===== src/rtl/timebase_pkg.sv =====
// rtl/timebase_pkg.sv - shared types and constants for the timebase controller
package timebase_pkg;

  typedef enum logic [1:0] {
    LOAD        = 2'b00,
    START       = 2'b01,
    STOP        = 2'b10,
    TOGGLE_MODE = 2'b11
  } cfg_op_e;

  typedef enum logic {
    IDLE  = 1'b0,
    APPLY = 1'b1
  } ctrl_state_e;

  localparam int unsigned DEF_PERIOD_C = 32'd268435456;

  // Channel-select width; a single-channel build still carries one select bit.
  function automatic int ch_w(input int n);
    return (n > 1) ? $clog2(n) : 1;
  endfunction

endpackage


===== src/rtl/timebase_if.sv =====
// rtl/timebase_if.sv - configuration command port of the timebase controller
interface timebase_if #(
  parameter int N_CH = 4,
  parameter int W    = 32
);
  import timebase_pkg::*;

  localparam int CH_W = ch_w(N_CH);

  logic            cfg_valid;
  logic            cfg_ready;
  cfg_op_e         cfg_op;
  logic [CH_W-1:0] cfg_ch;
  logic [W-1:0]    cfg_period;
  logic            cfg_oneshot;
  logic            cfg_err;

  modport master (
    output cfg_valid, cfg_op, cfg_ch, cfg_period, cfg_oneshot,
    input  cfg_ready, cfg_err
  );

  modport slave (
    input  cfg_valid, cfg_op, cfg_ch, cfg_period, cfg_oneshot,
    output cfg_ready, cfg_err
  );

endinterface


===== src/rtl/timebase_channel.sv =====
// rtl/timebase_channel.sv - one programmable tick/clk_slow generator
module timebase_channel
  import timebase_pkg::*;
#(
  parameter int           W          = 32,
  parameter logic [W-1:0] DEF_PERIOD = W'(DEF_PERIOD_C),
  parameter bit           RST_RUN    = 1'b0
) (
  input  logic         clk,
  input  logic         rst_n,
  input  logic         ld,
  input  logic         start,
  input  logic         stop,
  input  logic         toggle,
  input  logic [W-1:0] ld_period,
  input  logic         ld_oneshot,
  output logic         tick,
  output logic         clk_slow,
  output logic         running
);

  logic [W-1:0] count_q;
  logic [W-1:0] period_q;
  logic         oneshot_q;
  logic         run_q;
  logic         slow_q;

  assign tick     = run_q && (count_q == period_q - W'(1));
  assign clk_slow = slow_q;
  assign running  = run_q;

  always_ff @(posedge clk) begin
    if (!rst_n) begin
      count_q   <= '0;
      period_q  <= DEF_PERIOD;
      oneshot_q <= 1'b0;
      run_q     <= RST_RUN;
      slow_q    <= 1'b0;
    end else begin
      if (run_q) begin
        if (tick) begin
          count_q <= '0;
          slow_q  <= ~slow_q;
          if (oneshot_q) run_q <= 1'b0;
        end else begin
          count_q <= count_q + W'(1);
        end
      end
      // Commands land after the counter update so their writes win on a tick edge.
      if (ld) begin
        period_q  <= ld_period;
        oneshot_q <= ld_oneshot;
        count_q   <= '0;
        slow_q    <= 1'b0;
        run_q     <= 1'b0;
      end else if (start) begin
        count_q <= '0;
        run_q   <= 1'b1;
      end else if (stop) begin
        run_q <= 1'b0;
      end else if (toggle) begin
        oneshot_q <= ~oneshot_q;
      end
    end
  end

endmodule


===== src/rtl/timebase_ctrl.sv =====
// rtl/timebase_ctrl.sv - command FSM and channel array of the timebase controller
module timebase_ctrl
  import timebase_pkg::*;
#(
  parameter int              N_CH       = 4,
  parameter int              W          = 32,
  parameter logic [W-1:0]    DEF_PERIOD = W'(DEF_PERIOD_C),
  parameter logic [N_CH-1:0] RST_RUN    = N_CH'(1)
) (
  input  logic            clk,
  input  logic            rst_n,
  timebase_if.slave       cfg,
  output logic [N_CH-1:0] tick,
  output logic [N_CH-1:0] clk_slow,
  output logic [N_CH-1:0] running
);

  localparam int CH_W = ch_w(N_CH);

  ctrl_state_e     state;
  logic            ready_q;
  logic            err_q;
  cfg_op_e         cmd_op;
  logic [CH_W-1:0] cmd_ch;
  logic [W-1:0]    cmd_period;
  logic            cmd_oneshot;
  logic            cmd_bad;

  assign cfg.cfg_ready = ready_q;
  assign cfg.cfg_err   = err_q;

  assign cmd_bad = (32'(cfg.cfg_ch) >= 32'(N_CH)) ||
                   ((cfg.cfg_op == LOAD) && (cfg.cfg_period == '0));

  // err_q doubles as the reject flag for the command held in APPLY.
  always_ff @(posedge clk) begin
    if (!rst_n) begin
      state       <= IDLE;
      ready_q     <= 1'b1;
      err_q       <= 1'b0;
      cmd_op      <= LOAD;
      cmd_ch      <= '0;
      cmd_period  <= '0;
      cmd_oneshot <= 1'b0;
    end else begin
      case (state)
        IDLE: begin
          if (cfg.cfg_valid) begin
            cmd_op      <= cfg.cfg_op;
            cmd_ch      <= cfg.cfg_ch;
            cmd_period  <= cfg.cfg_period;
            cmd_oneshot <= cfg.cfg_oneshot;
            err_q       <= cmd_bad;
            ready_q     <= 1'b0;
            state       <= APPLY;
          end
        end
        APPLY: begin
          err_q   <= 1'b0;
          ready_q <= 1'b1;
          state   <= IDLE;
        end
        default: state <= IDLE;
      endcase
    end
  end

  for (genvar i = 0; i < N_CH; i++) begin : g_ch
    logic sel;

    assign sel = (state == APPLY) && !err_q && (cmd_ch == CH_W'(i));

    timebase_channel #(
      .W          (W),
      .DEF_PERIOD (DEF_PERIOD),
      .RST_RUN    (RST_RUN[i])
    ) u_ch (
      .clk        (clk),
      .rst_n      (rst_n),
      .ld         (sel && (cmd_op == LOAD)),
      .start      (sel && (cmd_op == START)),
      .stop       (sel && (cmd_op == STOP)),
      .toggle     (sel && (cmd_op == TOGGLE_MODE)),
      .ld_period  (cmd_period),
      .ld_oneshot (cmd_oneshot),
      .tick       (tick[i]),
      .clk_slow   (clk_slow[i]),
      .running    (running[i])
    );
  end

endmodule

===== src/flat_wrapper.sv =====
// flat-port wrapper written by rule: the top's interface ports become plain ports
module timebase_ctrl_flat import timebase_pkg::*;
#(
  parameter int              N_CH       = 4,
  parameter int              W          = 32,
  parameter logic [W-1:0]    DEF_PERIOD = W'(DEF_PERIOD_C),
  parameter logic [N_CH-1:0] RST_RUN    = N_CH'(1)
)
  (clk, rst_n, tick, clk_slow, running, cfg_cfg_valid, cfg_cfg_op, cfg_cfg_ch, cfg_cfg_period, cfg_cfg_oneshot, cfg_cfg_ready, cfg_cfg_err);
  timebase_if #(.N_CH(N_CH), .W(W)) cfg_i ();
  input  logic clk;
  input  logic rst_n;
  output logic [N_CH-1:0] tick;
  output logic [N_CH-1:0] clk_slow;
  output logic [N_CH-1:0] running;
  input wire logic [$bits(cfg_i.cfg_valid)-1:0] cfg_cfg_valid;
  input wire logic [$bits(cfg_i.cfg_op)-1:0] cfg_cfg_op;
  input wire logic [$bits(cfg_i.cfg_ch)-1:0] cfg_cfg_ch;
  input wire logic [$bits(cfg_i.cfg_period)-1:0] cfg_cfg_period;
  input wire logic [$bits(cfg_i.cfg_oneshot)-1:0] cfg_cfg_oneshot;
  output wire logic [$bits(cfg_i.cfg_ready)-1:0] cfg_cfg_ready;
  output wire logic [$bits(cfg_i.cfg_err)-1:0] cfg_cfg_err;
  assign cfg_i.cfg_valid = cfg_cfg_valid;
  assign cfg_i.cfg_op = cfg_cfg_op;
  assign cfg_i.cfg_ch = cfg_cfg_ch;
  assign cfg_i.cfg_period = cfg_cfg_period;
  assign cfg_i.cfg_oneshot = cfg_cfg_oneshot;
  assign cfg_cfg_ready = cfg_i.cfg_ready;
  assign cfg_cfg_err = cfg_i.cfg_err;
  timebase_ctrl #(.N_CH(N_CH), .W(W), .DEF_PERIOD(DEF_PERIOD), .RST_RUN(RST_RUN)) u_core (.clk(clk), .rst_n(rst_n), .cfg(cfg_i), .tick(tick), .clk_slow(clk_slow), .running(running));
endmodule

===== config.mk =====
export PLATFORM = ihp-sg13g2
export DESIGN_NAME = timebase_ctrl_flat
export DESIGN_NICKNAME = d
export VERILOG_FILES = /design/src/rtl/timebase_pkg.sv /design/src/rtl/timebase_if.sv /design/src/rtl/timebase_channel.sv /design/src/rtl/timebase_ctrl.sv /design/src/flat_wrapper.sv
export SDC_FILE = /design/constraint.sdc
export NUM_CORES = 1
export LEC_CHECK = 0
export BUFFER_PORTS_ARGS = -buffer_cell sg13g2_buf_4
export CORE_UTILIZATION = 45
export CTS_CLUSTER_DIAMETER = 120
export CTS_CLUSTER_SIZE = 5
export DETAILED_ROUTE_END_ITERATION = 6
export PLACE_DENSITY_LB_ADDON = 0.12
export SLEW_MARGIN = 20
export SYNTH_ARGS = -nofsm -noshare
export SYNTH_HDL_FRONTEND = slang
export SYNTH_SLANG_ARGS = --single-unit

===== constraint.sdc =====
create_clock -name clk -period 2.5 [get_ports clk]
set_input_delay 0.125 -clock clk [delete_from_list [all_inputs] [get_ports clk]]
set_output_delay 0.125 -clock clk [all_outputs]
set_load 0.01 [all_outputs]

; ---- Word-level counts from Yosys, hierarchy flattened
; Cells that the tools add are included.
[totals]
register_bits = 308
input_bits = 40
out_inout_bits = 14
wordCells = 163
[classes]
n_addsub = 8
n_eq_ne = 19
mux = 47
bitwise_logic = 10
reduce_logical = 52
[ops]
columns = cell, n
row1 = "adder 32 x 1 -> 32 bit, second input constant", 4
row2 = equality test 32 bit, 4
row3 = 2-to-1 mux 32 bit, 4
row4 = "subtractor 32 x 1 -> 32 bit, second input constant", 4
row5 = 2-to-1 mux 1 bit, 40
row6 = logical NOT 32 bit, 1
row7 = logical AND 1 bit, 26
row8 = "!= test 2 bit, second input constant", 9
row9 = AND reduction 3 bit, 4
row10 = OR reduction 3 bit, 4
row11 = NOT 1 bit, 10
row12 = AND reduction 2 bit, 5
row13 = "equality test 2 bit, second input constant", 4
row14 = nonzero test 2 bit, 4
row15 = OR reduction 2 bit, 4
row16 = logical NOT 2 bit, 3
row17 = one-hot mux 1 bit (2 select lines), 3
row18 = "equality test 2 x 1 -> 1 bit, second input constant", 2
row19 = logical NOT 1 bit, 1

; ---- Depth between registers and ports, before layout
; Gate-level depths: netlist of run 1.
[logic_depth]
word_depth = 8
depth_mapped = 15

; ---- Cells and area by module
; A second synthesis of run 1 with hierarchy kept.
[hier_totals]
hier_cells = 2177
area_unflattened_um2 = 35804.7
[by_module_without_submodules]
columns = module, instances, cells_each, area_per_inst_um2, seq_area_each_um2
row1 = timebase_channel at u_core.g_ch[1].u_ch ..., 2, 497, 8084.7, 3282.2
row2 = timebase_channel at u_core.g_ch[0].u_ch, 1, 533, 8093.8, 3282.2
row3 = timebase_channel at u_core.g_ch[3].u_ch, 1, 477, 7963.4, 3282.2
row4 = timebase_ctrl, 1, 173, 3578.0, 1959.6

; ---- Worst setup path before layout of run 1
; Ideal clock, no wire load.
[synth_path]
path_type = register to register
from = register u_core.g_ch[3].u_ch.period_q[0]
to = register u_core.g_ch[3].u_ch.count_q[11]
t_arrival_ps = 1713
slack_ps = 667
path_stages_with_launch = 15
period_less_slack_ps = 1833
path_cell_list = dfrbpq_1 buf_4 nor4_2 buf_8 and4_1 buf_2 nand4_1 mux2_1 o21ai_1 or4_1 buf_2 o21ai_1 buf_4 buf_8 nor2_1
[synth_between]
elab_chain_len = 4
[synth_lines]
columns = element, line_no
row1 = "start, declared", timebase_channel.sv:23  ; logic [W-1:0] period_q;
row2 = "start signal, assigned", timebase_channel.sv:51  ; period_q <= ld_period;
row3 = subtractor 32 x 1 -> 32 bit, timebase_channel.sv:28  ; assign tick = run_q && (count_q == period_q - W'(1));
row4 = equality test 32 bit, timebase_channel.sv:28
row5 = logical AND 1 bit, timebase_channel.sv:28
row6 = 2-to-1 mux 32 bit, timebase_channel.sv:41  ; if (tick) begin
row7 = "end signal, assigned", timebase_channel.sv:46  ; count_q <= count_q + W'(1);
row8 = "end, declared", timebase_channel.sv:22  ; logic [W-1:0] count_q;
; No other way between the ends.
; A chain may end at the register's enable or synchronous reset.

; ---- Final worst setup path of run 1
[layout_path]
from = register u_core.g_ch[3].u_ch.period_q[5]
to = output tick[3]
[layout_between]
elab_chain_len = 3
[layout_lines]
columns = element, line_no
row1 = subtractor 32 x 1 -> 32 bit, timebase_channel.sv:28
row2 = equality test 32 bit, timebase_channel.sv:28
row3 = logical AND 1 bit, timebase_channel.sv:28
row4 = "end, declared", flat_wrapper.sv:13  ; output logic [N_CH-1:0] tick;
; No other way between the ends.

==> summary.txt, run 1 <==
Floorplan
  • Initial Utilization: 0.4552
  • Row count: 75
  • Tap Cells: 0
  • DIE AREA: a little over 100000 µm²
  • Die Ht: about 320 µm
  • IO Pins: between 50 and 60
  • Core ar.: between 80000 and 90000 µm²
  • Die width: 321.4 µm

Drt
  • Drt wl/cell: ~28 µm
  • Vias per cell: around 6.0
  • Iter 0 DRT Violations: 871
  • Routed via count: approximately 15000
  • DRC: 0
  • Final ANT Viol Nets: 0
  • Final wirelength: approximately 70 mm
  • TritonRoute pass-1 iters: 5

Timing
  • Period minus WS final: around 2.3 ns
  • # setup viols final: 0
  • Worst slew pin tran: between 0.4 and 0.5 ns
  • Worst hold slack: slightly above 0.06 ns
  • RSZ-0062 raised after global routing: no
  • Final Hold Viols: 0
  • Final Skew: slightly below 0.009 ns
  • Slew Viols, Final: 0
  • Max-fanout violation count: 1
  • Period utilization: 0.9041
  • Max Freq: 0.4424 GHz
  • Worst slew margin: 0.8033
  • TNS Setup: 0 ns

Global routing
  • Antenna violations before repair: 0
  • Congestion Overflow GR: 0
  • GRT Overall Usage: 0.08920
  • First-pass GRT wire length: around 110 mm
  • Vias in the first global route: ~15000
  • Pin count of the biggest net entering global routing: 17

Placed design
  • Input/output buffers: 53
  • RD Place Congestion: 0.4780
  • Dpl hpwl: between 50 and 60 mm

Critical path
  • CP delay by family, top: simple AND/OR/NAND/NOR gates
  • CP Cell Sequence: nor3_1 > nand3_1 > buf_1 > nor4_1 > a21o_1 > o21ai_1 > or4_1 > nor2_1 > buf_4
  • CP max FO: 7
  • Critical path's largest stage delay: 0.28 ns
  • WP data required: 2.38 ns
  • CP Class: reg -> out
  • Setup crit start kind: register
  • CP bufs+invs: 2
  • Worst Path Arrival: between 2 and 2.5 ns
  • Critical Path Slowest Stage Cell: nand3_1
  • Critical Path End Type: output port

Final layout
  • Area Growth Syn to Fin: 11.63%
  • Fill count: approximately 4600
  • Register area: between 15000 and 20000 µm²
  • Commonest non-fill, non-tap cells in the layout: 308 x dfrbpq_1, 308 x tiehi, 193 x and2_1
  • NumNets Final: 2562
  • Area occupied by multi-input gates: approximately 18000 µm²
  • Share of cells above drive strength 1: 0.09631
  • ANT cells: 0
  • Fin util: 0.5082

Power
  • Leak: between 2000 and 3000 nW
  • Power Density: approximately 340 nW/µm²
  • Peak VDD IR: 10.06 mV

Run status
  • Status: finished, violations left
  • Failing checks: max-fanout violations

CTS
  • CTS tree: built
  • Clock buffer depth: 3
  • H-tree depth: 4
  • Worst-path clk slew: about 0.020 ns
  • TritonCTS buffer count: 79
  • Worst skew pair latency: approximately 0.32 ns
  • Clock root buffer: buf_16
  • CTS Sinks: slightly above 300
  • Gates resized, CTS repair: 0

Synth
  • Mapped Avg Cell Area: between 15 and 20 µm²
  • Synth Cell Area: between 30000 and 40000 µm²
  • Main synth FF type: dfrbpq_1
  • Syn. warnings: 1
  • Register area share after synthesis: 0.4087
  • Synth cell types: 35
  • Syn Inst Count: between 2000 and 2500
  • Yosys reg bits: just over 300

Flow run
  • MaxCap Viol Count: 0

Min path
  • Min-delay worst type: in -> reg
[repair_timing]
action / 4_1_cts / 5_1_grt
setup endpoints to repair: 0 / 18
hold buffers: 0 / 0
setup buffers: 0 / 8
[worst reg2reg max path, stage by stage, from the launching register on]
cell and delay, ns:
dfrbpq_1 0.20, nor4_1 0.29, buf_1 0.19, and4_1 0.29, buf_1 0.14, a21oi_1 0.07, nor4_1 0.20, nor4_1 0.11
nand4_1 0.08, nand3b_1 0.18, buf_8 0.14, buf_2 0.15, nor2_2 0.07
[power breakdown]
part           internal [mW]  total, mW  switching [mW]
clock                   4.69       6.56            1.87
combinational          0.237      0.537           0.300
sequential              6.74       6.83          0.0899
total                   11.7       13.9            2.26
[state kept, by name (all words and copies together), names as in the netlist]
register                    cells
u_core.cmd_op                   2
u_core.cmd_oneshot              1
u_core.g_ch.u_ch.clk_slow       4
u_core.cfg.cfg_ready            1
u_core.g_ch.u_ch.oneshot_q      4
u_core.state                    1
u_core.g_ch.u_ch.period_q     128
u_core.cfg.cfg_err              1
u_core.g_ch.u_ch.running        4
u_core.g_ch.u_ch.count_q      128
u_core.cmd_period              32
u_core.cmd_ch                   2
[Yosys cell counts, types with 71 or more instances]
master	count	area, µm²
and2_1	193	1751
buf_1	253	1836
dfrbpq_1	308	15090
mux2_1	179	3248
nand2_1	92	667.7
nand3_1	71	644.1
nand4_1	79	860.0
nor2_1	130	943.5
xnor2_1	127	1843
xor2_1	109	1582
[final timing paths]
path	startpoint	end	slack (ns)	cells after the start
hold / removal	cfg_cfg_period[10]	u_core.cfg.cfg_err	0.06	4
setup reg to reg	u_core.g_ch[2].u_ch.period_q[0]	u_core.g_ch[2].u_ch.count_q[21]	0.26	12
hold reg to reg	u_core.cfg.cfg_err	u_core.cfg.cfg_err	0.32	2
setup / recovery	u_core.g_ch[3].u_ch.period_q[5]	tick[3]	0.24	9
[cells by family after synthesis]
group                     share of synthesized area
and+or+nand+nor                              0.2684
buffers and inverters                        0.1026
DFF                                          0.4087
xor gates and xnor gates                    0.09278
muxes                                       0.08797
AOI/OAI and AO/OA                           0.03939
other                                     0.0001966
[per-layer routing]
| layer | vias to the layer above | GRT usage | wire (µm) |
|---|---|---|---|
| Metal1 | 8009 | - | - |
| Metal2 | 6829 | 0.2233 | 37230 |
| Metal3 | 386 | 0.1396 | 30110 |
| Metal4 | 8 | 0.001812 | 2570 |
| Metal5 | - | 0 | 28 |
[metrics by stage]
step	power [mW]	instances	area, µm²	worst slack (ns)
6_report	13.93	2523	41210	0.2398
5_1_grt	14.29	2523	41210	0.01054
4_1_cts	13.99	2515	41140	0.1180
3_5_place_dp	7.410	2433	37460	0.1967
3_3_place_gp	7.405	2433	37460	0.2482
2_1_floorplan	7.274	2616	39150	0.6674
[layout make-up]
type                            instances  area share
Clock inverter                          1   0.0001761
Sequential cell                       308      0.3661
Inverter                               54    0.007132
Clock buffer                           81     0.08915
Multi-Input combinational cell       1574      0.4376
Timing Repair Buffer                  197     0.04556
Tie cell                              308     0.05424
No activity file was read; power rests on OpenSTA's default activity.
==> run 2: changes to the inputs <==
--- a/config.mk
+++ b/config.mk
@@ -6,11 +6,13 @@
 export NUM_CORES = 1
 export LEC_CHECK = 0
 export BUFFER_PORTS_ARGS = -buffer_cell sg13g2_buf_4
-export CORE_UTILIZATION = 45
+export CORE_UTILIZATION = 63
 export CTS_CLUSTER_DIAMETER = 120
 export CTS_CLUSTER_SIZE = 5
 export DETAILED_ROUTE_END_ITERATION = 6
+export MAX_ROUTING_LAYER = Metal4
 export PLACE_DENSITY_LB_ADDON = 0.12
+export SKIP_CTS_REPAIR_TIMING = 1
 export SLEW_MARGIN = 20
 export SYNTH_ARGS = -nofsm -noshare
 export SYNTH_HDL_FRONTEND = slang
==> run 2 against run 1 <==
- the flow still finishes with violations (max-fanout violations)
- cell area rose by 1.3%
- global-route usage rose by 7.0 points
- utilization rose by 22 points
- sequential cell count did not move
- final cell count increased by 0.91%
- highest routed layer is now Metal4
==> summary.txt, run 2 (synthesis gave the netlist of run 1 again) <==
CTS
  • Worst-path clk slew: approximately 0.02 ns
  • CTS tree: built
  • H-tree depth: 4
  • Clock root buffer: buf_8
  • Worst skew pair latency: roughly 0.40 ns
  • Clock buffer depth: 3
  • CTS Sinks: 308
  • TritonCTS buffer count: 79

Timing
  • Final Hold Viols: 0
  • Final Skew: between 0.015 and 0.02 ns
  • Worst slew margin: 0.7144
  • Period utilization: 0.9369
  • PnR worst setup slack: 0.1578 ns
  • # setup viols final: 0
  • TNS Setup: 0 ns
  • Slew Viols, Final: 0
  • Max-fanout violation count: 1
  • Period minus WS final: 2.342 ns
  • Max Freq: ~0.43 GHz
  • Worst slew pin tran: just over 0.7 ns

Placed design
  • Placed insts: ~2400
  • Input/output buffers: 53
  • Setup WS pre-CTS: roughly 0.17 ns
  • Placed cell areas: between 30000 and 40000 µm²
  • Dpl hpwl: 50.93 mm
  • RD Place Congestion: 0.6136

Min path
  • Min-delay worst type: in -> reg
  • Hold Startpoint: cfg_cfg_ch[1]

Drt
  • Drt wl/cell: around 27 µm
  • Iter 0 DRT Violations: 1019
  • Final ANT Viol Nets: 0
  • Vias per cell: 6.239
  • Routed via count: roughly 16000
  • Final wirelength: a little under 70 mm
  • TritonRoute pass-1 iters: 5
  • DRC: 0

Power
  • Pint: roughly 12 mW
  • Sw Pwr: ~2.2 mW
  • Comb power frac: 0.041
  • Sw Share: 0.1609
  • Clock group share of total power: 0.468
  • Power Density: roughly 330 nW/µm²
  • Sequential power share: 0.491
  • Leak: about 1300 nW
  • Peak VDD IR: approximately 5.4 mV

Critical path
  • CP max FO: 7
  • Worst r2r src: u_core.g_ch[0].u_ch.period_q[1]
  • WP data required: between 2 and 2.5 ns
  • Setup crit start kind: register
  • Worst Path Arrival: around 2.2 ns
  • CP Class: reg -> out
  • Critical Path End Type: output port
  • Worst setup path start: u_core.g_ch[3].u_ch.period_q[18]

Final layout
  • Area Growth Syn to Fin: 13.07%
  • ANT cells: 0
  • Commonest non-fill, non-tap cells in the layout: 308 x dfrbpq_1, 308 x tiehi, 193 x and2_1
  • Non-Filler Instances: roughly 2500
  • NumNets Final: about 2600
  • Share of cells above drive strength 1: 0.09505
  • Final Cell Area: roughly 42000 µm²
  • Largest regs: u_core.g_ch.u_ch.count_q x128, u_core.g_ch.u_ch.period_q x128, u_core.cmd_period x32

Run status
  • Status: finished, violations left
  • Failing checks: max-fanout violations

Floorplan
  • DIE AREA: 76780 µm²
  • IO Pins: 54
  • Die Ht: between 200 and 300 µm
  • Die width: 277.1 µm
  • Row count: between 60 and 70
  • Core ar.: 57500 µm²
  • Initial Utilization: 0.6421
  • Tap Cells: 0

Global routing
  • Antenna violations before repair: 0
  • Vias in the first global route: ~15000
  • First-pass GRT wire length: around 110 mm
  • Pin count of the biggest net entering global routing: 17
  • GRT Overall Usage: 0.1594
  • Congestion Overflow GR: 0

Flow run
  • MaxCap Viol Count: 0
## run 2: cell type report
cell class	count	area, µm²
multi-input combinational	1574	18050
fill	2462	15750
sequential	308	15090
clock buffer	81	3652
timing repair buffer	220	2417
tie	308	2235
inverter	54	293.9
clock inverter	1	7.258
## run 2: power by group through the flow
stage	Combinational [mW]	Sequential (mW)	Clock (mW)
final	0.576	6.83	6.51
after global placement	0.502	6.88	0
after CTS	0.515	6.83	6.52
after global routing	0.629	6.84	6.76
after detailed placement	0.511	6.88	0
after floorplan	0.475	6.80	0
## run 2: worst max-delay path, stage by stage (launching register included)
cell and delay, ns:
dfrbpq_1 0.22, nor4_2 0.32, nand4_1 0.16, buf_2 0.12
or3_1 0.18, or4_1 0.22, nand4_1 0.08, nand3_1 0.19
nor2_1 0.18, buf_4 0.15
## run 2: metal layers
layer	vias to the layer above	track usage	routed length [µm]
Metal1	8043	-	-
Metal3	639	0.1686	27870
Metal5	-	-	0
Metal2	7202	0.2962	36530
Metal4	0	0.01071	4979
## run 2: final timing paths
check	endpoint	slack (ns)	cells past startpoint
worst min-delay path	u_core.cmd_ch[1]	0.02	3
worst min register to register	u_core.cfg.cfg_ready	0.32	1
worst max-delay path	tick[3]	0.16	9
worst max register to register	u_core.g_ch[0].u_ch.count_q[8]	0.23	13
## run 2: metrics by stage
step                hold WS [ns]  total power, mW    util
finish                   0.02343            13.91  0.7261
global route            0.005146            14.23  0.7261
CTS                      -0.1189            13.87  0.7132
detailed placement        0.3121            7.392  0.6495
global placement          0.3036            7.382  0.6495
floorplan                 0.2665            7.274       -
